This design was run with modified .lib files in place of the original ASAP7 PDK's. Gate delays, capacitances and power were changed (see the excerpt below), so these are not the results of the original ASAP7. The PDK's .lef, .gds and wire RC files are unchanged.

==> config.mk <==
export PLATFORM = asap7
export DESIGN_NAME = reg_wb_ctrl_flat
export DESIGN_NICKNAME = d
export VERILOG_FILES = /design/src/rtl/reg_wb_ctrl_pkg.sv /design/src/rtl/reg_wb_ctrl_if.sv /design/src/rtl/reg_wb_ctrl_wb_fifo.sv /design/src/rtl/reg_wb_ctrl.sv /design/src/flat_wrapper.sv
export SDC_FILE = /design/constraint.sdc
export NUM_CORES = 1
export LEC_CHECK = 0
export ABC_AREA = 1
export BUFFER_PORTS_ARGS = -buffer_cell BUFx2_ASAP7_75t_R
export CORE_UTILIZATION = 45
export CORNER = TC
export DETAILED_ROUTE_END_ITERATION = 7
export GPL_ROUTABILITY_DRIVEN = 0
export PLACE_DENSITY_LB_ADDON = 0.08
export SETUP_SLACK_MARGIN = 15.0
export SLEW_MARGIN = 20
export SYNTH_ARGS = -nofsm -noshare
export SYNTH_HDL_FRONTEND = slang
export SYNTH_SLANG_ARGS = --single-unit
export TC_NLDM_LIB_FILES = /design/modified/asap7sc7p5t_AO_RVT_TT_nldm_211120.lib /design/modified/asap7sc7p5t_INVBUF_RVT_TT_nldm_220122.lib /design/modified/asap7sc7p5t_OA_RVT_TT_nldm_211120.lib /design/modified/asap7sc7p5t_SIMPLE_RVT_TT_nldm_211120.lib /design/modified/asap7sc7p5t_SEQ_RVT_TT_nldm_220123.lib
export TNS_END_PERCENT = 5
==> constraint.sdc <==
# times in ps, capacitances in fF
create_clock -name clk -period 515 [get_ports clk]
set_input_delay 103 -clock clk [delete_from_list [all_inputs] [get_ports clk]]
set_output_delay 103 -clock clk [all_outputs]
set_load 3 [all_outputs]
==> src/rtl/reg_wb_ctrl_pkg.sv <==
// Shared widths and constants for the register-file write-back controller.
package reg_wb_ctrl_pkg;

    localparam int DW    = 32;
    localparam int AW    = 5;
    localparam int NREGS = 2 ** AW;

    localparam logic [AW-1:0] REG_ZERO = 5'd0;

    typedef enum logic [1:0] {
        SRC_NONE = 2'd0,
        SRC_ALU  = 2'd1,
        SRC_FIFO = 2'd2
    } wb_src_e;

endpackage

==> src/rtl/reg_wb_ctrl_if.sv <==
// Producer/result and register-file write-port bundle of the write-back controller.
interface reg_wb_ctrl_if #(
    parameter int AW = reg_wb_ctrl_pkg::AW,
    parameter int DW = reg_wb_ctrl_pkg::DW
);
    logic                 alu_valid;
    logic [AW-1:0]        alu_rd;
    logic [DW-1:0]        alu_data;
    logic                 mem_valid;
    logic                 mem_ready;
    logic [AW-1:0]        mem_rd;
    logic [DW-1:0]        mem_data;
    logic [AW-1:0]        rw;
    logic [DW-1:0]        busw;
    logic                 we;
    logic [2**AW-1:0]     pend_mask;
    logic                 ovf_err;

    modport master (
        output alu_valid, alu_rd, alu_data, mem_valid, mem_rd, mem_data,
        input  mem_ready, rw, busw, we, pend_mask, ovf_err
    );

    modport slave (
        input  alu_valid, alu_rd, alu_data, mem_valid, mem_rd, mem_data,
        output mem_ready, rw, busw, we, pend_mask, ovf_err
    );
endinterface

==> src/rtl/reg_wb_ctrl_wb_fifo.sv <==
// Circular buffer for memory results; an extra pointer MSB separates full from empty.
module wb_fifo #(
    parameter int DEPTH = 4,
    parameter int W     = 37
) (
    input  logic         clk,
    input  logic         rst,
    input  logic         push,
    input  logic [W-1:0] wdata,
    input  logic         pop,
    output logic [W-1:0] head,
    output logic         full,
    output logic         empty
);
    localparam int PW = $clog2(DEPTH);

    logic [W-1:0] mem_r [DEPTH];
    logic [PW:0]  wp_r;
    logic [PW:0]  rp_r;
    logic         push_ok_s;
    logic         pop_ok_s;

    // Occupancy flags and guarded push/pop strobes.
    always_comb begin
        empty     = (wp_r == rp_r);
        full      = (wp_r[PW] != rp_r[PW]) && (wp_r[PW-1:0] == rp_r[PW-1:0]);
        push_ok_s = push && !full;
        pop_ok_s  = pop && !empty;
        head      = mem_r[rp_r[PW-1:0]];
    end

    // Pointer registers; reset discards every queued entry.
    always_ff @(posedge clk or posedge rst) begin
        if (rst) begin
            wp_r <= '0;
            rp_r <= '0;
        end else begin
            if (push_ok_s) wp_r <= wp_r + 1'b1;
            if (pop_ok_s)  rp_r <= rp_r + 1'b1;
        end
    end

    // Entry storage, written at the write pointer.
    always_ff @(posedge clk) begin
        if (push_ok_s) mem_r[wp_r[PW-1:0]] <= wdata;
    end

endmodule

==> src/rtl/reg_wb_ctrl.sv <==
// Register-file write-back controller: ALU results win, memory results are queued.
module reg_wb_ctrl #(
    parameter int DEPTH = 4,
    parameter int DW    = reg_wb_ctrl_pkg::DW,
    parameter int AW    = reg_wb_ctrl_pkg::AW
) (
    input  logic            clk,
    input  logic            rst,
    reg_wb_ctrl_if.slave    bus
);
    import reg_wb_ctrl_pkg::*;

    localparam int NR = 2 ** AW;
    localparam logic [NR-1:0] BIT0 = {{(NR-1){1'b0}}, 1'b1};

    logic [AW+DW-1:0] head_s;
    logic             full_s;
    logic             empty_s;
    logic             mem_ready_s;
    logic             alu_take_s;
    logic             mem_fire_s;
    logic             push_s;
    logic             pop_s;
    logic             viol_s;
    logic [NR-1:0]    set_s;
    logic [NR-1:0]    clr_s;
    logic [NR-1:0]    pend_next_s;

    logic             we_r;
    logic [AW-1:0]    rw_r;
    logic [DW-1:0]    busw_r;
    wb_src_e          src_r;
    logic [NR-1:0]    pend_r;
    logic             ovf_r;

    wb_fifo #(
        .DEPTH (DEPTH),
        .W     (AW + DW)
    ) u_fifo (
        .clk   (clk),
        .rst   (rst),
        .push  (push_s),
        .wdata ({bus.mem_rd, bus.mem_data}),
        .pop   (pop_s),
        .head  (head_s),
        .full  (full_s),
        .empty (empty_s)
    );

    assign mem_ready_s = !rst && !full_s;

    // Arbitration, pending-mask update and contract checks for this cycle.
    always_comb begin
        alu_take_s = bus.alu_valid && (bus.alu_rd != REG_ZERO);
        mem_fire_s = bus.mem_valid && mem_ready_s;
        push_s     = mem_fire_s && (bus.mem_rd != REG_ZERO);
        pop_s      = !alu_take_s && !empty_s;
        set_s      = {NR{1'b0}};
        clr_s      = {NR{1'b0}};
        if (push_s) begin
            set_s = BIT0 << bus.mem_rd;
        end else begin
            set_s = {NR{1'b0}};
        end
        // Clear lands on the same edge the register file commits the queued write.
        if (we_r && (src_r == SRC_FIFO)) begin
            clr_s = BIT0 << rw_r;
        end else begin
            clr_s = {NR{1'b0}};
        end
        pend_next_s = ((pend_r & ~clr_s) | set_s) & ~BIT0;
        viol_s      = (push_s && pend_r[bus.mem_rd]) ||
                      (alu_take_s && pend_r[bus.alu_rd]);
    end

    // Write-port output register, pending mask and sticky violation flag.
    always_ff @(posedge clk or posedge rst) begin
        if (rst) begin
            we_r   <= 1'b0;
            rw_r   <= {AW{1'b0}};
            busw_r <= {DW{1'b0}};
            src_r  <= SRC_NONE;
            pend_r <= {NR{1'b0}};
            ovf_r  <= 1'b0;
        end else begin
            if (alu_take_s) begin
                we_r   <= 1'b1;
                rw_r   <= bus.alu_rd;
                busw_r <= bus.alu_data;
                src_r  <= SRC_ALU;
            end else if (pop_s) begin
                we_r   <= 1'b1;
                rw_r   <= head_s[AW+DW-1:DW];
                busw_r <= head_s[DW-1:0];
                src_r  <= SRC_FIFO;
            end else begin
                we_r   <= 1'b0;
                src_r  <= SRC_NONE;
            end
            pend_r <= pend_next_s;
            if (viol_s) ovf_r <= 1'b1;
        end
    end

    assign bus.mem_ready = mem_ready_s;
    assign bus.we        = we_r;
    assign bus.rw        = rw_r;
    assign bus.busw      = busw_r;
    assign bus.pend_mask = pend_r;
    assign bus.ovf_err   = ovf_r;

endmodule

==> src/flat_wrapper.sv <==
// flat-port wrapper written by rule: the top's interface ports become plain ports
module reg_wb_ctrl_flat import reg_wb_ctrl_pkg::*;
#(
    parameter int DEPTH = 4,
    parameter int DW    = reg_wb_ctrl_pkg::DW,
    parameter int AW    = reg_wb_ctrl_pkg::AW
)
  (clk, rst, bus_alu_valid, bus_alu_rd, bus_alu_data, bus_mem_valid, bus_mem_rd, bus_mem_data, bus_mem_ready, bus_rw, bus_busw, bus_we, bus_pend_mask, bus_ovf_err);
  reg_wb_ctrl_if #(.AW(AW), .DW(DW)) bus_i ();
  input  logic clk;
  input  logic rst;
  input wire logic [$bits(bus_i.alu_valid)-1:0] bus_alu_valid;
  input wire logic [$bits(bus_i.alu_rd)-1:0] bus_alu_rd;
  input wire logic [$bits(bus_i.alu_data)-1:0] bus_alu_data;
  input wire logic [$bits(bus_i.mem_valid)-1:0] bus_mem_valid;
  input wire logic [$bits(bus_i.mem_rd)-1:0] bus_mem_rd;
  input wire logic [$bits(bus_i.mem_data)-1:0] bus_mem_data;
  output wire logic [$bits(bus_i.mem_ready)-1:0] bus_mem_ready;
  output wire logic [$bits(bus_i.rw)-1:0] bus_rw;
  output wire logic [$bits(bus_i.busw)-1:0] bus_busw;
  output wire logic [$bits(bus_i.we)-1:0] bus_we;
  output wire logic [$bits(bus_i.pend_mask)-1:0] bus_pend_mask;
  output wire logic [$bits(bus_i.ovf_err)-1:0] bus_ovf_err;
  assign bus_i.alu_valid = bus_alu_valid;
  assign bus_i.alu_rd = bus_alu_rd;
  assign bus_i.alu_data = bus_alu_data;
  assign bus_i.mem_valid = bus_mem_valid;
  assign bus_i.mem_rd = bus_mem_rd;
  assign bus_i.mem_data = bus_mem_data;
  assign bus_mem_ready = bus_i.mem_ready;
  assign bus_rw = bus_i.rw;
  assign bus_busw = bus_i.busw;
  assign bus_we = bus_i.we;
  assign bus_pend_mask = bus_i.pend_mask;
  assign bus_ovf_err = bus_i.ovf_err;
  reg_wb_ctrl #(.DEPTH(DEPTH), .DW(DW), .AW(AW)) u_core (.clk(clk), .rst(rst), .bus(bus_i));
endmodule
==> asap7_excerpts/config.mk <==
# Some lines of asap7/config.mk
# The design's config.mk overrides what is set with ?=.
export DONT_USE_CELLS          = *x1p*_ASAP7* *xp*_ASAP7*
export DONT_USE_CELLS          += SDF* ICG*
export IO_PLACER_H             ?= M4
export IO_PLACER_V             ?= M5
export MIN_ROUTING_LAYER       ?= M2
export MIN_CLK_ROUTING_LAYER   ?= M4
export MAX_ROUTING_LAYER       ?= M7
==> asap7_excerpts/tech.lef <==
# Some lines of asap7/lef/asap7_tech_1x_201209.lef
LAYER M1
  TYPE ROUTING ;
  DIRECTION VERTICAL ;
  PITCH 0.036 ;
  WIDTH 0.018 ;
END M1
LAYER M2
  TYPE ROUTING ;
  DIRECTION HORIZONTAL ;
  WIDTH 0.018 ;
  PITCH 0.045 0.036 ;
END M2
LAYER M3
  TYPE ROUTING ;
  DIRECTION VERTICAL ;
  PITCH 0.036 ;
  WIDTH 0.018 ;
END M3
LAYER M4
  TYPE ROUTING ;
  DIRECTION HORIZONTAL ;
  PITCH 0.048 ;
  WIDTH 0.024 ;
END M4
LAYER M5
  TYPE ROUTING ;
  DIRECTION VERTICAL ;
  PITCH 0.048 ;
  WIDTH 0.024 ;
END M5
LAYER M6
  TYPE ROUTING ;
  DIRECTION HORIZONTAL ;
  PITCH 0.064 ;
  WIDTH 0.032 ;
END M6
LAYER M7
  TYPE ROUTING ;
  DIRECTION VERTICAL ;
  PITCH 0.064 ;
  WIDTH 0.032 ;
  TYPE ROUTING ;
  DIRECTION VERTICAL ;
END M7
# Some lines of asap7/lef/asap7sc7p5t_28_R_1x_220121a.lef
SITE asap7sc7p5t
  CLASS CORE ;
  SIZE 0.054 BY 0.270 ;
END asap7sc7p5t
==> asap7_excerpts/setRC.tcl <==
# Some lines of asap7/setRC.tcl
# kohm/um and fF/um, for estimates until the routed wires are extracted.
set_layer_rc -layer M2 -resistance 4.62311E-02 -capacitance 1.84542E-01
set_layer_rc -layer M3 -resistance 3.63251E-02 -capacitance 1.53955E-01
set_layer_rc -layer M4 -resistance 2.03083E-02 -capacitance 1.89434E-01
set_layer_rc -layer M5 -resistance 1.93005E-02 -capacitance 1.71593E-01
set_layer_rc -layer M6 -resistance 1.18619E-02 -capacitance 1.76146E-01
set_layer_rc -layer M7 -resistance 1.25311E-02 -capacitance 1.47030E-01
set_wire_rc -signal -resistance 3.23151E-02 -capacitance 1.73323E-01
set_wire_rc -clock -resistance 5.13971E-02 -capacitance 1.44549E-01
==> asap7_excerpts/modified/cells.lib <==
/* Modified .lib (not the original ASAP7 values) */
/* Excerpt of the modified library that the flow read. It holds, for a selection of cell families,
   the type with the most total area after synthesis of run 1. It also covers part of the worst
   setup path after layout of run 1. Some of that path's arcs have their delay table, with only the
   index points near the path's slews and loads. Of an arc's conditions, only those that set its
   delay on the path are kept. The other tables are samples, cut to their first index points. Units
   and nominal conditions, the same in each file, are given once. Other cells, attributes and tables
   are omitted. */
/* /design/modified/asap7sc7p5t_AO_RVT_TT_nldm_211120.lib (modified) */
library (asap7sc7p5t_AO_RVT_TT_nldm_211120) {
  delay_model : table_lookup;
  capacitive_load_unit (1,ff);
  leakage_power_unit : "1pW";
  time_unit : "1ps";
  voltage_unit : "1V";
  nom_voltage : 0.7;
  lu_table_template (delay_template_7x7_x1) {
    variable_1 : input_net_transition;
    variable_2 : total_output_net_capacitance;
  }
  cell (AO21x1_ASAP7_75t_R) {
    area : 0.08748;
    leakage_power () {
      value : 146.813;
    }
    pin (Y) {
      direction : output;
      function : "(A1 * A2) + (B)";
      timing () {
        related_pin : "A1";
        timing_sense : positive_unate;
        timing_type : combinational;
        cell_rise (delay_template_7x7_x1) {
          index_1 ("5, 10, 20");
          index_2 ("0.72, 1.44");
          values ( \
            "15.8188, 18.9236", \
            "16.8699, 19.9732", \
            "18.8007, 21.9073" \
          );
        }
      }
    }
    pin (A1) {
      direction : input;
      capacitance : 0.728393;
      rise_capacitance : 0.728393;
      fall_capacitance : 0.717197;
    }
    pin (A2) {
      direction : input;
      capacitance : 0.746726;
      rise_capacitance : 0.746726;
      fall_capacitance : 0.746189;
    }
    pin (B) {
      direction : input;
      capacitance : 0.747665;
      rise_capacitance : 0.739508;
      fall_capacitance : 0.747665;
    }
  }
}
/* /design/modified/asap7sc7p5t_INVBUF_RVT_TT_nldm_220122.lib (modified) */
library (asap7sc7p5t_INVBUF_RVT_TT_nldm_211120) {
  lu_table_template (delay_template_7x7_x1) {
    variable_1 : input_net_transition;
    variable_2 : total_output_net_capacitance;
  }
  power_lut_template (power_template_7x7_x1) {
    variable_1 : input_transition_time;
    variable_2 : total_output_net_capacitance;
  }
  cell (BUFx2_ASAP7_75t_R) {
    area : 0.0729;
    leakage_power () {
      value : 218.282;
    }
    pin (Y) {
      direction : output;
      function : "A";
    }
    pin (A) {
      direction : input;
      capacitance : 0.694563;
      rise_capacitance : 0.694563;
      fall_capacitance : 0.694499;
    }
  }
  cell (BUFx6f_ASAP7_75t_R) {
    area : 0.1458;
    pin (Y) {
      direction : output;
      function : "A";
      timing () {
        related_pin : "A";
        timing_sense : positive_unate;
        timing_type : combinational;
        cell_rise (delay_template_7x7_x1) {
          index_1 ("40, 80");
          index_2 ("23.04, 46.08, 92.16");
          values ( \
            "24.069, 33.5095, 52.3403", \
            "28.338, 37.8013, 56.5982" \
          );
        }
      }
    }
    pin (A) {
      direction : input;
      capacitance : 1.56373;
      rise_capacitance : 1.5622;
      fall_capacitance : 1.56373;
    }
  }
  cell (INVx1_ASAP7_75t_R) {
    area : 0.04374;
    leakage_power () {
      value : 83.3888;
    }
    pin (Y) {
      direction : output;
      function : "!A";
      internal_power () {
        related_pin : "A";
        rise_power (power_template_7x7_x1) {
          index_1 ("5, 10");
          index_2 ("0.72, 1.44");
          values ( \
            "0.104555, 0.107291", \
            "0.0999638, 0.102545" \
          );
        }
      }
    }
    pin (A) {
      direction : input;
      capacitance : 0.557935;
      rise_capacitance : 0.557935;
      fall_capacitance : 0.557682;
    }
  }
  cell (INVx3_ASAP7_75t_R) {
    area : 0.0729;
    pin (Y) {
      direction : output;
      function : "!A";
      timing () {
        related_pin : "A";
        timing_sense : negative_unate;
        timing_type : combinational;
        cell_fall (delay_template_7x7_x1) {
          index_1 ("40, 80");
          index_2 ("2.88, 5.76");
          values ( \
            "10.7464, 14.7927", \
            "14.1524, 19.7809" \
          );
        }
      }
    }
    pin (A) {
      direction : input;
      capacitance : 1.59017;
      rise_capacitance : 1.58917;
      fall_capacitance : 1.59017;
    }
  }
}
/* /design/modified/asap7sc7p5t_OA_RVT_TT_nldm_211120.lib (modified) */
library (asap7sc7p5t_OA_RVT_TT_nldm_211120) {
  lu_table_template (delay_template_7x7_x1) {
    variable_1 : input_net_transition;
    variable_2 : total_output_net_capacitance;
  }
  power_lut_template (power_template_7x7_x1) {
    variable_1 : input_transition_time;
    variable_2 : total_output_net_capacitance;
  }
  cell (OAI21x1_ASAP7_75t_R) {
    area : 0.11664;
    leakage_power () {
      value : 238.144;
    }
    pin (Y) {
      direction : output;
      function : "(!A1 * !A2) + (!B)";
      timing () {
        related_pin : "B";
        timing_sense : negative_unate;
        timing_type : combinational;
        when : "(!A1 * A2)";
        cell_rise (delay_template_7x7_x1) {
          index_1 ("10, 20");
          index_2 ("0.72, 1.44");
          values ( \
            "5.01767, 6.08874", \
            "6.63986, 8.10249" \
          );
        }
      }
      internal_power () {
        related_pin : "B";
        when : "(!A1 * A2)";
        rise_power (power_template_7x7_x1) {
          index_1 ("5, 10");
          index_2 ("0.72, 1.44");
          values ( \
            "0.187009, 0.189017", \
            "0.181562, 0.185199" \
          );
        }
      }
    }
    pin (A1) {
      direction : input;
      capacitance : 1.1124;
      rise_capacitance : 1.1124;
      fall_capacitance : 1.09705;
    }
    pin (A2) {
      direction : input;
      capacitance : 0.952497;
      rise_capacitance : 0.952497;
      fall_capacitance : 0.952422;
    }
    pin (B) {
      direction : input;
      capacitance : 1.25069;
      rise_capacitance : 1.24855;
      fall_capacitance : 1.25069;
    }
  }
}
/* /design/modified/asap7sc7p5t_SIMPLE_RVT_TT_nldm_211120.lib (modified) */
library (asap7sc7p5t_SIMPLE_RVT_TT_nldm_211120) {
  lu_table_template (delay_template_7x7_x1) {
    variable_1 : input_net_transition;
    variable_2 : total_output_net_capacitance;
  }
  cell (AND3x1_ASAP7_75t_R) {
    area : 0.08748;
    leakage_power () {
      value : 224.695;
    }
    pin (Y) {
      direction : output;
      function : "(A * B * C)";
      timing () {
        related_pin : "A";
        timing_sense : positive_unate;
        timing_type : combinational;
        cell_rise (delay_template_7x7_x1) {
          index_1 ("5, 10");
          index_2 ("0.72, 1.44");
          values ( \
            "23.8745, 27.9973", \
            "25.2869, 29.4613" \
          );
        }
      }
    }
    pin (A) {
      direction : input;
      capacitance : 0.518984;
      rise_capacitance : 0.51841;
      fall_capacitance : 0.518984;
    }
    pin (B) {
      direction : input;
      capacitance : 0.486653;
      rise_capacitance : 0.486653;
      fall_capacitance : 0.476169;
    }
    pin (C) {
      direction : input;
      capacitance : 0.486015;
      rise_capacitance : 0.486015;
      fall_capacitance : 0.474564;
    }
  }
  cell (NAND2x1_ASAP7_75t_R) {
    area : 0.08748;
    leakage_power () {
      value : 225.352;
    }
    pin (Y) {
      direction : output;
      function : "(!A) + (!B)";
    }
    pin (A) {
      direction : input;
      capacitance : 1.03969;
      rise_capacitance : 1.03969;
      fall_capacitance : 1.00167;
    }
    pin (B) {
      direction : input;
      capacitance : 1.03985;
      rise_capacitance : 1.03829;
      fall_capacitance : 1.03985;
    }
  }
  cell (NAND2x2_ASAP7_75t_R) {
    area : 0.1458;
    pin (Y) {
      direction : output;
      function : "(!A) + (!B)";
      timing () {
        related_pin : "B";
        timing_sense : negative_unate;
        timing_type : combinational;
        cell_rise (delay_template_7x7_x1) {
          index_1 ("10, 20, 40, 80");
          index_2 ("11.52, 23.04");
          values ( \
            "21.2655, 37.0593", \
            "23.7002, 39.5917", \
            "28.9881, 44.7358", \
            "38.6419, 55.1147" \
          );
        }
      }
    }
    pin (A) {
      direction : input;
      capacitance : 2.01815;
      rise_capacitance : 2.01815;
      fall_capacitance : 1.93992;
    }
    pin (B) {
      direction : input;
      capacitance : 2.1415;
      rise_capacitance : 2.14005;
      fall_capacitance : 2.1415;
    }
  }
  cell (NOR2x1_ASAP7_75t_R) {
    area : 0.08748;
    leakage_power () {
      value : 141.148;
    }
    pin (Y) {
      direction : output;
      function : "(!A * !B)";
    }
    pin (A) {
      direction : input;
      capacitance : 1.33181;
      rise_capacitance : 1.28178;
      fall_capacitance : 1.33181;
    }
    pin (B) {
      direction : input;
      capacitance : 1.35285;
      rise_capacitance : 1.35285;
      fall_capacitance : 1.34956;
    }
  }
  cell (NOR2x2_ASAP7_75t_R) {
    area : 0.1458;
    pin (Y) {
      direction : output;
      function : "(!A * !B)";
      timing () {
        related_pin : "B";
        timing_sense : negative_unate;
        timing_type : combinational;
        cell_fall (delay_template_7x7_x1) {
          index_1 ("10, 20, 40, 80");
          index_2 ("5.76, 11.52, 23.04");
          values ( \
            "14.3553, 22.6037, 38.9556", \
            "17.4144, 25.6111, 41.9387", \
            "22.9182, 31.8485, 48.1033", \
            "30.6969, 42.532, 60.8429" \
          );
        }
      }
    }
    pin (A) {
      direction : input;
      capacitance : 2.56795;
      rise_capacitance : 2.47731;
      fall_capacitance : 2.56795;
    }
    pin (B) {
      direction : input;
      capacitance : 2.7276;
      rise_capacitance : 2.7276;
      fall_capacitance : 2.71788;
    }
  }
  cell (OR3x1_ASAP7_75t_R) {
    area : 0.08748;
    leakage_power () {
      value : 151.143;
    }
    pin (Y) {
      direction : output;
      function : "(A) + (B) + (C)";
      timing () {
        related_pin : "A";
        timing_sense : positive_unate;
        timing_type : combinational;
        cell_rise (delay_template_7x7_x1) {
          index_1 ("5, 10");
          index_2 ("0.72, 1.44");
          values ( \
            "10.1116, 12.4374", \
            "11.3851, 13.7065" \
          );
        }
      }
    }
    pin (A) {
      direction : input;
      capacitance : 0.786707;
      rise_capacitance : 0.786707;
      fall_capacitance : 0.783918;
    }
    pin (B) {
      direction : input;
      capacitance : 0.735572;
      rise_capacitance : 0.720518;
      fall_capacitance : 0.735572;
    }
    pin (C) {
      direction : input;
      capacitance : 0.735953;
      rise_capacitance : 0.719494;
      fall_capacitance : 0.735953;
    }
  }
  cell (TIEHIx1_ASAP7_75t_R) {
    area : 0.04374;
    leakage_power () {
      value : 1.48185;
    }
    pin (H) {
      direction : output;
      function : "1";
    }
  }
  cell (XNOR2x1_ASAP7_75t_R) {
    area : 0.17496;
    pin (Y) {
      direction : output;
      function : "(A * B) + (!A * !B)";
      timing () {
        related_pin : "B";
        timing_sense : positive_unate;
        timing_type : combinational;
        when : "A";
        cell_rise (delay_template_7x7_x1) {
          index_1 ("40, 80, 160, 320");
          index_2 ("0.72, 1.44");
          values ( \
            "17.265, 18.6415", \
            "20.9748, 22.4017", \
            "26.0664, 27.5896", \
            "32.7574, 34.5043" \
          );
        }
      }
    }
    pin (A) {
      direction : input;
      capacitance : 1.54995;
      rise_capacitance : 1.51609;
      fall_capacitance : 1.54995;
    }
    pin (B) {
      direction : input;
      capacitance : 1.54668;
      rise_capacitance : 1.53555;
      fall_capacitance : 1.54668;
    }
  }
  cell (XOR2x2_ASAP7_75t_R) {
    area : 0.16038;
    leakage_power () {
      value : 526.449;
    }
    pin (Y) {
      direction : output;
      function : "(A * !B) + (!A * B)";
    }
    pin (A) {
      direction : input;
      capacitance : 0.939254;
      rise_capacitance : 0.85593;
      fall_capacitance : 0.939254;
    }
    pin (B) {
      direction : input;
      capacitance : 0.991472;
      rise_capacitance : 0.991472;
      fall_capacitance : 0.983624;
    }
  }
}
/* /design/modified/asap7sc7p5t_SEQ_RVT_TT_nldm_220123.lib (modified) */
library (asap7sc7p5t_SEQ_RVT_TT_nldm_220123) {
  lu_table_template (delay_template_7x7) {
    variable_1 : input_net_transition;
    variable_2 : total_output_net_capacitance;
  }
  power_lut_template (passive_power_template_7x1) {
    variable_1 : input_transition_time;
  }
  cell (DFFASRHQNx1_ASAP7_75t_R) {
    area : 0.37908;
    pin (QN) {
      direction : output;
      function : "IQN";
      timing () {
        related_pin : "CLK";
        timing_sense : non_unate;
        timing_type : rising_edge;
        cell_rise (delay_template_7x7) {
          index_1 ("10, 20");
          index_2 ("11.52, 23.04, 46.08");
          values ( \
            "83.0424, 119.385, 191.299", \
            "85.7118, 121.931, 194.086" \
          );
        }
      }
    }
    pin (CLK) {
      direction : input;
      capacitance : 0.490673;
      rise_capacitance : 0.490673;
      fall_capacitance : 0.488762;
    }
    pin (D) {
      direction : input;
      capacitance : 0.59538;
      rise_capacitance : 0.59538;
      fall_capacitance : 0.59228;
    }
    pin (RESETN) {
      direction : input;
      capacitance : 0.784177;
      rise_capacitance : 0.784177;
      fall_capacitance : 0.781563;
    }
    pin (SETN) {
      direction : input;
      capacitance : 1.14422;
      rise_capacitance : 1.14187;
      fall_capacitance : 1.14422;
    }
    ff (IQN,IQNN) {
      clear : "!SETN";
      clocked_on : "CLK";
      next_state : "!D";
      preset : "!RESETN";
    }
  }
  cell (DFFHQNx1_ASAP7_75t_R) {
    area : 0.2916;
    leakage_power () {
      value : 537.585;
    }
    pin (QN) {
      direction : output;
      function : "IQN";
    }
    pin (CLK) {
      direction : input;
      capacitance : 0.50322;
      rise_capacitance : 0.502935;
      fall_capacitance : 0.50322;
      internal_power () {
        when : "(!D * !QN)";
        fall_power (passive_power_template_7x1) {
          index_1 ("5, 10, 20");
          values ( \
            "0.292657, 0.290907, 0.287898" \
          );
        }
      }
    }
    pin (D) {
      direction : input;
      capacitance : 0.592351;
      rise_capacitance : 0.592351;
      fall_capacitance : 0.589048;
    }
    ff (IQN,IQNN) {
      clocked_on : "CLK";
      next_state : "!D";
    }
  }
}
# results with the modified .lib
Cells and area after synthesis of run 1, for the excerpt's cell types
{"cell": "OAI21x1", "n": 406, "area_um2": 47.356}
{"cell": "DFFHQNx1", "n": 148, "area_um2": 43.157}
{"cell": "DFFASRHQNx1", "n": 78, "area_um2": 29.568}
{"cell": "INVx1", "n": 309, "area_um2": 13.516}
{"cell": "AO21x1", "n": 102, "area_um2": 8.923}
{"cell": "NAND2x1", "n": 93, "area_um2": 8.136}
{"cell": "NOR2x1", "n": 89, "area_um2": 7.786}
{"cell": "BUFx2", "n": 63, "area_um2": 4.593}
{"cell": "OR3x1", "n": 32, "area_um2": 2.799}
{"cell": "BUFx6f", "n": 11, "area_um2": 1.604}
{"cell": "XOR2x2", "n": 5, "area_um2": 0.802}
{"cell": "NAND2x2", "n": 3, "area_um2": 0.437}
{"cell": "XNOR2x1", "n": 2, "area_um2": 0.350}
{"cell": "NOR2x2", "n": 2, "area_um2": 0.292}
{"cell": "AND3x1", "n": 1, "area_um2": 0.087}
{"cell": "INVx3", "n": 1, "area_um2": 0.073}
{"cell": "TIEHIx1", "n": 1, "area_um2": 0.044}
{"cell": "other types (16)", "n": 142, "area_um2": 18.487}
{"cell": "all cells", "n": 1488, "area_um2": 188.009}

Worst setup path after layout of run 1, arc by arc
Loads are pin plus wire capacitance. Wire resistance can move a delay away from a plain table lookup.
{"block": "layout_path_start", "path_kind": "register to register", "launch_clock_arrival_ps": 60.4}
{"cell": "DFFASRHQNx1", "pins": "CLK -> QN", "edges": "rise -> rise", "wire_delay_in_ps": 0.0, "input_slew_ps": 10.5, "load_cap_fF": 13.85, "cell_delay_ps": 89.7}
{"cell": "XNOR2x1", "pins": "B -> Y", "edges": "rise -> rise", "wire_delay_in_ps": 0.7, "input_slew_ps": 108.0, "load_cap_fF": 1.07, "cell_delay_ps": 23.5}
{"cell": "NAND2x1", "pins": "A -> Y", "edges": "rise -> fall", "wire_delay_in_ps": 0.1, "input_slew_ps": 19.1, "load_cap_fF": 1.66, "cell_delay_ps": 9.3}
{"cell": "OAI21x1", "pins": "A2 -> Y", "edges": "fall -> rise", "wire_delay_in_ps": 0.2, "input_slew_ps": 10.8, "load_cap_fF": 4.77, "cell_delay_ps": 17.5}
{"cell": "NOR2x2", "pins": "B -> Y", "edges": "rise -> fall", "wire_delay_in_ps": 1.9, "input_slew_ps": 33.8, "load_cap_fF": 5.83, "cell_delay_ps": 20.7}
{"cell": "NAND2x2", "pins": "B -> Y", "edges": "fall -> rise", "wire_delay_in_ps": 1.3, "input_slew_ps": 25.3, "load_cap_fF": 17.27, "cell_delay_ps": 29.5}
{"cell": "INVx3", "pins": "A -> Y", "edges": "rise -> fall", "wire_delay_in_ps": 3.6, "input_slew_ps": 63.5, "load_cap_fF": 4.97, "cell_delay_ps": 16.2}
{"cell": "NAND2x2", "pins": "B -> Y", "edges": "fall -> rise", "wire_delay_in_ps": 0.3, "input_slew_ps": 19.8, "load_cap_fF": 15.10, "cell_delay_ps": 26.7}
{"cell": "BUFx6f", "pins": "A -> Y", "edges": "rise -> rise", "wire_delay_in_ps": 2.8, "input_slew_ps": 58.6, "load_cap_fF": 75.67, "cell_delay_ps": 36.1}
{"cell": "OAI21x1", "pins": "A2 -> Y", "edges": "rise -> fall", "wire_delay_in_ps": 21.2, "input_slew_ps": 101.5, "load_cap_fF": 1.33, "cell_delay_ps": 15.0}
{"cell": "OAI21x1", "pins": "B -> Y", "edges": "fall -> rise", "wire_delay_in_ps": 0.1, "input_slew_ps": 17.2, "load_cap_fF": 0.65, "cell_delay_ps": 6.0}
{"block": "layout_path_end", "t_arrival_ps": 382.6, "required_ps": 565.6, "slack_ps": 182.9}

# results with the modified .lib
==> impl_metrics.py, run 1 <==
metrics = {
    "floorplan": {
        "start_util": 0.455,
        "die_h_um": 22.4,
        "die_area_um2": 504,
        "ioPinCount": 150,
        "die_x_um": 22.4,
        "rows": 75,
        "coreArea_um2": 413,
    },
    "clocking": {
        "cts_resized": 0,
        "path_clk_slew_ps": 11,
        "numCtsBuffers": 24,
        "post-cts-setup-buffers": 0,
        "cts_tree": "done",
        "cts.sinks": 226,
        "h-tree-depth": 1,
        "clock_path_buffers": 3,
        "cts_root_buffer": "BUFx4",
        "clock_latency_ps": 62,
        "hold_buffers": 0,
    },
    "sta": {
        "finalMaxSlewViolations": 0,
        "hold_viol": 0,
        "post-route-period-util": 0.645,
        "worst_pin_slew_ps": 162,
        "setup_ws_ps": 183,
        "max_clock_freq_mhz": 3010,
        "setup_viol": 0,
        "grt_setup_unrepaired": "false",
        "fin_tns_setup_ps": 0,
        "clock_skew_ps": 5.60,
        "maxSlewHeadroom": 0.492,
        "fin_crit_ps": 332,
        "hold_ws_ps": 41.9,
    },
    "placed_design": {
        "place_area_um2": 199,
        "port_buffers": 148,
        "pre_cts_slack_ps": 126,
        "hpwlAfterDp_um": 2960,
    },
    "run": {
        "cap_violations": 0,
    },
    "worst_setup_path": {
        "cp-end-kind": "flop",
        "cp_max_fo": 62,
        "worstSetupStartpointType": "flop",
        "worstRegToRegCells": 10,
        "critical_path.reg2reg.startpoint": "u_core.u_fifo.wp_r[1]$_DFFE_PP0P_",
        "rrSetupSlack_ps": 183,
        "crit_start": "u_core.u_fifo.wp_r[1]$_DFFE_PP0P_",
        "required_ps": 566,
        "crit_type": "flop to flop",
        "cp.arrival_ps": 383,
        "rr_endpoint": "u_core.u_fifo.mem_r[0][28]$_DFFE_PP_",
        "crit_end": "u_core.u_fifo.mem_r[0][28]$_DFFE_PP_",
    },
    "layout": {
        "final_cell_area_um2": 205,
        "multiInputGateArea_um2": 91.0,
        "utilization": 0.496,
        "areaGrowthSynthToFinish_pct": 9.05,
        "nFillCells": 2290,
        "seq_area_um2": 72.7,
        "nets": 1742,
        "antennaDiodeCount": 0,
        "drive_gt1_frac": 0.163,
    },
    "pwr": {
        "power.density_nw_per_um2": 11400,
        "leakage_nw": 278,
        "vdd_ir_drop_max_mv": 3.76,
    },
    "detailed_routing": {
        "viasPerCell": 7.19,
        "first_pass_iters": 4,
        "wl_per_cell_um": 2.36,
        "drt_wl_total_um": 4320,
        "drc": 0,
        "drtIter0Drc": 193,
        "antenna_left": 0,
        "via_count": 13200,
    },
    "synth": {
        "synth_cell_types": 33,
        "syn_inst": 1488,
        "syn_area_um2": 188,
        "synth-seq-area-share": 0.387,
        "synth_warnings": 1,
        "ys_ff_latch": 226,
        "synth.avg_cell_area_um2": 0.126,
        "yosysTopAreaCell": "OAI21x1",
        "synth_top_area_frac": 0.252,
        "yosys-top-cells-area": "OAI21x1 25%, DFFHQNx1 23%, DFFASRHQNx1 16%",
    },
    "run_status": {
        "status": "complete, no violations",
    },
    "global_route": {
        "grt_max_degree": 146,
        "gr-total-overflow": 0,
        "grt_pass1_wl_um": 6630,
        "grt_usage": 0.102,
        "grt_pass1_vias": 12000,
    },
    "min_path": {
        "hold_path.class": "flop to flop",
    },
}
[flip-flops by register name (all words and copies together) (netlist names)]
register              count
u_core.src_r              2
u_core.u_fifo.mem_r     148
u_core.bus.we             1
u_core.u_fifo.wp_r        3
u_core.bus.pend_mask     31
u_core.bus.ovf_err        1
u_core.u_fifo.rp_r        3
u_core.bus.busw          32
u_core.bus.rw             5
[final cells by class]
cell class                      count  share of cell area
Sequential cell                   226               0.355
Tap cell                          150              0.0213
Clock inverter                     19             0.00590
Timing Repair Buffer              175              0.0673
Inverter                          318              0.0690
Tie cell                           79              0.0169
Clock buffer                       25              0.0210
Multi-Input combinational cell    840               0.444
[how the worst min path moves through the flow]
| stage | startpoint | end | cells after the start |
|---|---|---|---|
| 5_1_grt | u_core.u_fifo.mem_r[1][10]$_DFFE_PP_ | u_core.u_fifo.mem_r[1][10]$_DFFE_PP_ | 3 |
| 6_report | u_core.u_fifo.mem_r[1][16]$_DFFE_PP_ | u_core.u_fifo.mem_r[1][16]$_DFFE_PP_ | 3 |
| 2_1_floorplan | u_core.u_fifo.mem_r[1][0]$_DFFE_PP_ | u_core.u_fifo.mem_r[1][0]$_DFFE_PP_ | 3 |
| 4_1_cts | u_core.u_fifo.mem_r[1][30]$_DFFE_PP_ | u_core.u_fifo.mem_r[1][30]$_DFFE_PP_ | 3 |
| 3_3_place_gp | u_core.u_fifo.mem_r[1][12]$_DFFE_PP_ | u_core.u_fifo.mem_r[1][12]$_DFFE_PP_ | 3 |
| 3_5_place_dp | u_core.u_fifo.mem_r[1][30]$_DFFE_PP_ | u_core.u_fifo.mem_r[1][30]$_DFFE_PP_ | 3 |
[power breakdown]
group          internal (mW)  switching (mW)  total [mW]
sequential             0.485           0.168       0.653
combinational          0.360            1.01        1.37
clock                  0.127           0.200       0.327
total                  0.972            1.37        2.35
[cells in the final DEF, fill, tap and decap left out, types with 3 or more instances in the layout]
| cell type | n |
|---|---|
| XOR2x2 | 5 |
| NAND2x1 | 93 |
| NAND2x2 | 3 |
| OAI21x1 | 406 |
| TIEHIx1 | 78 |
| NAND3x1 | 15 |
| OA211x2 | 40 |
| BUFx8 | 21 |
| BUFx3 | 23 |
| INVx2 | 13 |
| DFFASRHQNx1 | 78 |
| AO21x1 | 101 |
| OAI22x1 | 37 |
| INVx1 | 319 |
| DFFHQNx1 | 148 |
| BUFx4 | 3 |
| AO22x1 | 4 |
| NOR2x1 | 89 |
| OR3x1 | 32 |
| BUFx2 | 148 |
[cells in the mapped netlist]
master	number
OA21x2	2
INVx1	309
DFFASRHQNx1	78
OR3x1	32
OA211x2	40
INVx3	1
NAND2x1	93
AND3x1	1
INVx4	2
XOR2x2	5
BUFx6f	11
BUFx12f	6
NOR2x2	2
INVx2	6
XNOR2x1	2
NAND3x1	15
AOI21x1	2
OAI21x1	406
BUFx4f	9
TIELOx1	1
XNOR2x2	2
AO21x1	102
OAI22x1	37
TIEHIx1	1
DFFHQNx1	148
NAND2x2	3
BUFx3	12
AO22x1	4
BUFx2	63
BUFx10	1
OR4x1	2
OR2x2	1
NOR2x1	89
[routing by layer]
metal / vias to the layer above / global-route usage / wire length, um
M3: 575 / 0.215 / 2170
M7: - / 0 / 0
M5: 0 / 0.0210 / 121
M4: 127 / 0.0199 / 308
M6: 0 / 0 / 0
M2: 7416 / 0.241 / 1730
M1: 5055 / - / -
[per-stage QoR]
stage               power, mW  std cells
detailed placement       2.02       1787
global route             2.47       1832
floorplan                1.83       1565
finish                   2.35       1832
CTS                      2.35       1831
global placement         2.01       1787
[worst max-delay path, stage by stage (launching register included)]
cell and delay [ps]:
DFFASRHQNx1 90, XNOR2x1 23, NAND2x1 9, OAI21x1 17, NOR2x2 21, NAND2x2 30
INVx3 16, NAND2x2 27, BUFx6f 36, OAI21x1 15, OAI21x1 6
[cells by family (layout without fill, tap and decap cells)]
logic type	count (synthesis)	after routing	synth area share
AOI/OAI and AO/OA	593	593	0.358
xor gates and xnor gates	9	9	0.00783
DFF	226	226	0.387
buffers and inverters	420	537	0.129
and+or+nand+nor	238	238	0.118
other	2	79	0.000465
Note: power is estimated with default switching activity, not from simulation.
==> run 2: changes to the inputs <==
- ABC_AREA: 1 -> 0
- clock period: 515 -> 270 ps (I/O delays scaled with it)
# results with the modified .lib
==> run 2 against run 1 <==
The flow now finishes with violations (setup timing). Wire length down 12%. Total power increased by 91%. Sequential power up 100%. Final area down 8.6%. Worst hold slack worse by 36 ps. Synthesized area decreased by 12%. Final cell count down 10%. Global-route usage is 0.36 points lower.
==> impl_metrics.py, run 2 <==
metrics = {
    "global_route": {
        "grt_pass1_wl_um": 5710,
        "grt_pass1_vias": 10300,
        "grt_max_degree": 151,
        "gr-total-overflow": 0,
        "grt_usage": 0.0986,
    },
    "sta": {
        "fin_tns_setup_ps": -809,
        "finalMaxSlewViolations": 0,
        "setup_viol": 31,
        "hold_viol": 0,
        "grt_setup_unrepaired": "true",
        "fin_crit_ps": 309,
        "worst_pin_slew_ps": 193,
        "setup_ws_ps": -39.1,
        "clock_skew_ps": 5.36,
        "maxSlewHeadroom": 0.397,
        "max_clock_freq_mhz": 3230,
        "post-route-period-util": 1.14,
    },
    "pwr": {
        "p_int_mw": 2.15,
        "p_sw_mw": 2.32,
        "leakage_nw": 272,
        "p_sw_frac": 0.519,
        "vdd_ir_drop_max_mv": 14.4,
        "pwr-share-comb": 0.568,
        "clockPowerShare": 0.135,
        "power_mw": 4.47,
        "power.density_nw_per_um2": 23800,
        "seqPwrFrac": 0.297,
    },
    "worst_setup_path": {
        "critPathMaxStageDelay_ps": 53,
        "worstSetupStartpointType": "flop",
        "cp_max_fo": 74,
        "slowest_stage": "DFFASRHQNx1",
        "cp.arrival_ps": 364,
        "cp-end-kind": "flop",
        "path_cells": "XNOR2x2, AND3x4, OR3x2, NOR3x1, BUFx24, NOR2x1, AO21x1",
        "crit_type": "flop to flop",
        "required_ps": 325,
    },
    "detailed_routing": {
        "via_count": 11900,
        "first_pass_iters": 4,
        "m3WireLength_um": 1760,
        "drtIter0Drc": 311,
        "drt_wl_total_um": 3810,
        "m2_length_um": 1620,
        "drc": 0,
        "antenna_left": 0,
        "wl_m4_um": 321,
        "viasPerCell": 7.25,
        "wl_per_cell_um": 2.31,
    },
    "run_status": {
        "violations": "setup timing",
        "status": "finished, violations left",
    },
    "clocking": {
        "numCtsBuffers": 24,
        "cts_root_buffer": "BUFx4",
        "cts.sinks": 226,
        "cts_tree": "done",
        "clock_path_buffers": 3,
        "path_clk_slew_ps": 10,
        "h-tree-depth": 1,
        "clock_latency_ps": 61,
    },
    "layout": {
        "mostFrequentLayoutCells": "169 x INVx1, 159 x NAND2x1, 152 x AO21x1",
        "utilization": 0.520,
        "antennaDiodeCount": 0,
        "largest_reg_flops": 148,
        "drive_gt1_frac": 0.295,
        "layout_commonest_cell": "INVx1",
        "nets": 1568,
        "areaGrowthSynthToFinish_pct": 13.7,
    },
    "synth": {
        "syn_area_um2": 165,
        "synth-simple-area-share": 0.230,
        "synthAdderAreaFrac": 0,
        "synth_compound_area_frac": 0.227,
        "ys_top_cells_by_count": "171 x NAND2x1, 163 x INVx1, 152 x AO21x1",
        "yosys-top-cells-area": "DFFHQNx1 26%, DFFASRHQNx1 18%, NAND2x1 9.1%",
        "synth_cell_types": 37,
        "ys_ff_latch": 226,
        "synth_comb_area_leader": "simple AND/OR/NAND/NOR gates",
        "synth.avg_cell_area_um2": 0.129,
        "synth_top_area_frac": 0.262,
        "synth_xor_area_frac": 0.00787,
        "syn_inst": 1282,
        "yosysTopAreaCell": "DFFHQNx1",
        "synthMostInstantiatedCell": "NAND2x1",
        "synth_warnings": 1,
        "synth-async-reset-ratio": 0.345,
        "synth-seq-area-share": 0.441,
        "synthFlopType": "DFFHQNx1",
    },
    "floorplan": {
        "rows": 70,
        "die_area_um2": 447,
        "start_util": 0.458,
        "ioPinCount": 150,
        "coreArea_um2": 360,
        "die_h_um": 21.1,
        "die_x_um": 21.1,
    },
    "placed_design": {
        "hpwlAfterDp_um": 2520,
        "port_buffers": 148,
    },
    "run": {
        "cap_violations": 0,
    },
    "min_path": {
        "hold_path.class": "input port to asynchronous set/reset pin",
    },
}
## run 2: layout make-up
type                    instances  area [um^2]
fillers                      2018          173
multi-input cells             798         77.6
flip-flops and latches        226         72.7
repair buffers                197         16.9
inverters                     164         7.25
clock buffers                  27         4.20
well taps                     140         4.08
tie cells                      79         3.46
clock inverters                16         1.12
## run 2: cell families (layout without fill, tap and decap cells)
kind of cell | count (synthesis) | in the layout
simple gates | 428 | 428
compound gates | 362 | 362
buf+inv | 256 | 404
flops | 226 | 226
xor+xnor | 8 | 8
other cells | 2 | 79
## run 2: repair_timing
item	in CTS	in global routing
gates resized for setup	6	19
endpoints found under the hold margin	14	0
pin swaps	4	6
hold buffers	1	0
setup buffers	4	4
cloned	0	2
setup endpoints to repair	2	129
## run 2: metrics by stage
step	std cells	setup slack (ps)	cell area [um^2]	hold slack, ps
final	1647	-39.1	187	6.26
after global routing	1647	-48.1	187	3.93
after CTS	1641	11.1	185	4.34
after detailed placement	1593	12.9	179	42.9
after global placement	1593	15.6	179	43.1
after floorplan	1359	23.7	168	41.3
## run 2: power by group through the flow
stage / sequential, mW / combinational (mW) / clock, mW
6_report: 1.33 / 2.54 / 0.603
4_1_cts: 1.32 / 2.51 / 0.615
2_1_floorplan: 1.30 / 2.07 / 0
3_3_place_gp: 1.33 / 2.46 / 0
3_5_place_dp: 1.33 / 2.47 / 0
5_1_grt: 1.36 / 2.68 / 0.644
## run 2: path summary, 6_finish.rpt
check	startpoint	to	slack, ps	cells after the start
setup / recovery	u_core.u_fifo.rp_r[0]$_DFFE_PP0P_	u_core.u_fifo.mem_r[1][7]$_DFFE_PP_	-39	7
hold / removal	rst	u_core.bus.busw[30]$_DFFE_PP0P_	6	3
setup reg to reg	u_core.u_fifo.rp_r[0]$_DFFE_PP0P_	u_core.u_fifo.mem_r[1][7]$_DFFE_PP_	-39	7
hold reg to reg	u_core.bus.pend_mask[8]$_DFF_PP0_	u_core.bus.pend_mask[8]$_DFF_PP0_	43	1
max in group asynchronous	rst	u_core.bus.busw[22]$_DFFE_PP0P_	170	4
min in group clk	bus_mem_data[6]	u_core.u_fifo.mem_r[0][6]$_DFFE_PP_	9	2
## run 2: metal layers
| metal | global-route usage | share of wire | vias to the layer above |
|---|---|---|---|
| M1 | - | - | 4591 |
| M2 | 0.252 | 0.43 | 6616 |
| M3 | 0.189 | 0.46 | 623 |
| M4 | 0.0212 | 0.084 | 117 |
| M5 | 0.0211 | 0.029 | 0 |
| M6 | 0 | 0 | 0 |
| M7 | 0 | 0 | - |
## run 2: worst max-delay path, delay by kind of cell, from the launching register on
kind,cells,cell delay (ps)
flip-flops,1,53
XOR/XNOR,1,28
AND/OR/NAND/NOR,4,115
AO/OA/AOI/OAI,1,25
buffers and inverters,1,20
==> run 3: changes to the inputs <==
- CORE_UTILIZATION: 45 -> 48
# results with the modified .lib
==> run 3 against run 2 <==
The flow now finishes without violations. Global-route usage rose by 0.38 points. Sequential share of layout area rose by 0.42 points. Wire length decreased by 4.5%. First-iteration DRC count fell by 25%. Register-to-register slack better by 46 ps. Critical path type unchanged. Critical endpoint is now u_core.u_fifo.mem_r[3][22]$_DFFE_PP_.
==> impl_metrics.py, run 3 (synthesis gave the netlist of run 2 again) <==
metrics = {
    "detailed_routing": {
        "via_count": 11800,
        "wl_m4_um": 297,
        "antenna_left": 0,
        "drtIter0Drc": 234,
        "viasPerCell": 7.19,
        "wl_per_cell_um": 2.21,
        "drt_wl_total_um": 3640,
        "m3WireLength_um": 1760,
        "drc": 0,
        "m2_length_um": 1460,
        "first_pass_iters": 4,
    },
    "floorplan": {
        "coreArea_um2": 339,
        "rows": 68,
        "start_util": 0.486,
        "die_h_um": 20.5,
        "die_x_um": 20.5,
        "die_area_um2": 422,
        "ioPinCount": 150,
    },
    "clocking": {
        "cts_root_buffer": "BUFx4",
        "h-tree-depth": 1,
        "path_clk_slew_ps": 13,
        "numCtsBuffers": 24,
        "cts_tree": "done",
        "cts.sinks": 226,
        "hold_buffers": 0,
        "clock_latency_ps": 61,
        "clock_path_buffers": 3,
    },
    "pwr": {
        "p_int_mw": 2.14,
        "p_sw_frac": 0.515,
        "seqPwrFrac": 0.300,
        "power.density_nw_per_um2": 23800,
        "vdd_ir_drop_max_mv": 15.9,
        "clockPowerShare": 0.137,
        "p_sw_mw": 2.27,
        "pwr-share-comb": 0.564,
        "leakage_nw": 266,
    },
    "layout": {
        "largest_reg_flops": 148,
        "mostFrequentLayoutCells": "178 x INVx1, 170 x NAND2x1, 152 x AO21x1",
        "areaGrowthSynthToFinish_pct": 12.4,
        "antennaDiodeCount": 0,
        "nFillCells": 1991,
        "fin_cells": 1643,
        "drive_gt1_frac": 0.279,
        "layout_commonest_cell": "INVx1",
        "nets": 1567,
    },
    "worst_setup_path": {
        "worstSetupStartpointType": "flop",
        "crit_type": "flop to flop",
        "cp-end-kind": "flop",
        "required_ps": 319,
        "cp_max_fo": 64,
        "cp.arrival_ps": 312,
    },
    "sta": {
        "post-route-period-util": 0.975,
        "finalMaxSlewViolations": 0,
        "hold_viol": 0,
        "clock_skew_ps": 6.59,
        "fin_tns_setup_ps": 0,
        "hold_ws_ps": 8.60,
        "maxSlewHeadroom": 0.504,
        "grt_setup_unrepaired": "true",
        "setup_viol": 0,
        "worst_pin_slew_ps": 159,
        "max_clock_freq_mhz": 3800,
        "fin_crit_ps": 263,
    },
    "global_route": {
        "busiest_layer": "M2",
        "use_m2": 0.246,
        "grt_usage": 0.102,
        "grt_pass1_wl_um": 5640,
        "gr-total-overflow": 0,
        "gr-usage-m4": 0.0202,
        "grt_max_degree": 151,
        "grt_use_m3": 0.209,
        "grt_pass1_vias": 10700,
    },
    "run": {
        "cap_violations": 0,
    },
    "run_status": {
        "status": "complete, no violations",
    },
    "min_path": {
        "hold_path.class": "input port to flop",
    },
    "placed_design": {
        "hpwlAfterDp_um": 2460,
        "dp.cells": 1594,
        "port_buffers": 148,
    },
}
[run 3: changes by cell type in the layout (fill, tap and decap cells not counted), sizes merged]
cell	delta
INV	+3
CKINVDC	-1
BUF	-2
[run 3: layout make-up]
cell class	count	area (um^2)	area share
clock buffers	26	4.33	0.0234
clock inverters	18	0.846	0.00456
inverters	164	7.25	0.0391
multi-input cells	798	76.8	0.414
flip-flops and latches	226	72.7	0.392
well taps	136	3.97	0.0214
tie cells	79	3.46	0.0186
repair buffers	196	16.0	0.0864
[run 3: path summary, 6_finish.rpt]
check / from / endpoint / slack (ps) / depth (start not counted)
setup / recovery: u_core.u_fifo.rp_r[0]$_DFFE_PP0P_ / u_core.u_fifo.mem_r[3][22]$_DFFE_PP_ / 7 / 7
min in group asynchronous: rst / u_core.bus.pend_mask[28]$_DFF_PP0_ / 14 / 3
max in group asynchronous: rst / u_core.bus.busw[20]$_DFFE_PP0P_ / 204 / 3
hold / removal: bus_mem_data[12] / u_core.u_fifo.mem_r[3][12]$_DFFE_PP_ / 9 / 2
hold reg to reg: u_core.bus.pend_mask[8]$_DFF_PP0_ / u_core.bus.pend_mask[8]$_DFF_PP0_ / 43 / 1
setup reg to reg: u_core.u_fifo.rp_r[0]$_DFFE_PP0P_ / u_core.u_fifo.mem_r[3][22]$_DFFE_PP_ / 7 / 7
[run 3: worst max-delay path, stage by stage, from the launching register on]
cell         delay, ps
DFFASRHQNx1         49
XNOR2x2             27
AND3x4              31
OR3x2               35
OR3x1               35
BUFx24              22
NAND2x1             16
OA21x2              15
[run 3: metal layers]
metal | vias up | share of wire
M6 | 0 | 0
M2 | 6500 | 0.40
M4 | 115 | 0.082
M1 | 4590 | -
M5 | 0 | 0.033
M3 | 612 | 0.48
M7 | - | 0
[run 3: what timing repair did]
action | in CTS | in global routing
setup endpoints to repair | 2 | 24
gates resized for setup | 3 | 3
pin swaps | 3 | 3
setup buffers | 4 | 1
[run 3: stage by stage]
| stage | power [mW] | instance area, um^2 | worst slack, ps | utilization |
|---|---|---|---|---|
| after floorplan | 3.37 | 168 | 23.7 | - |
| after global placement | 3.76 | 179 | 17.3 | 0.529 |
| after detailed placement | 3.78 | 179 | 16.3 | 0.529 |
| after CTS | 4.42 | 185 | 14.9 | 0.546 |
| after global routing | 4.62 | 185 | 8.69 | 0.547 |
| final | 4.41 | 185 | 6.80 | 0.547 |
[run 3: power by group through the flow]
stage / clock network, mW / logic (mW) / registers [mW]
3_3_place_gp: 0 / 2.44 / 1.33
5_1_grt: 0.641 / 2.63 / 1.35
4_1_cts: 0.611 / 2.49 / 1.32
2_1_floorplan: 0 / 2.07 / 1.30
6_report: 0.602 / 2.48 / 1.32
3_5_place_dp: 0 / 2.45 / 1.33
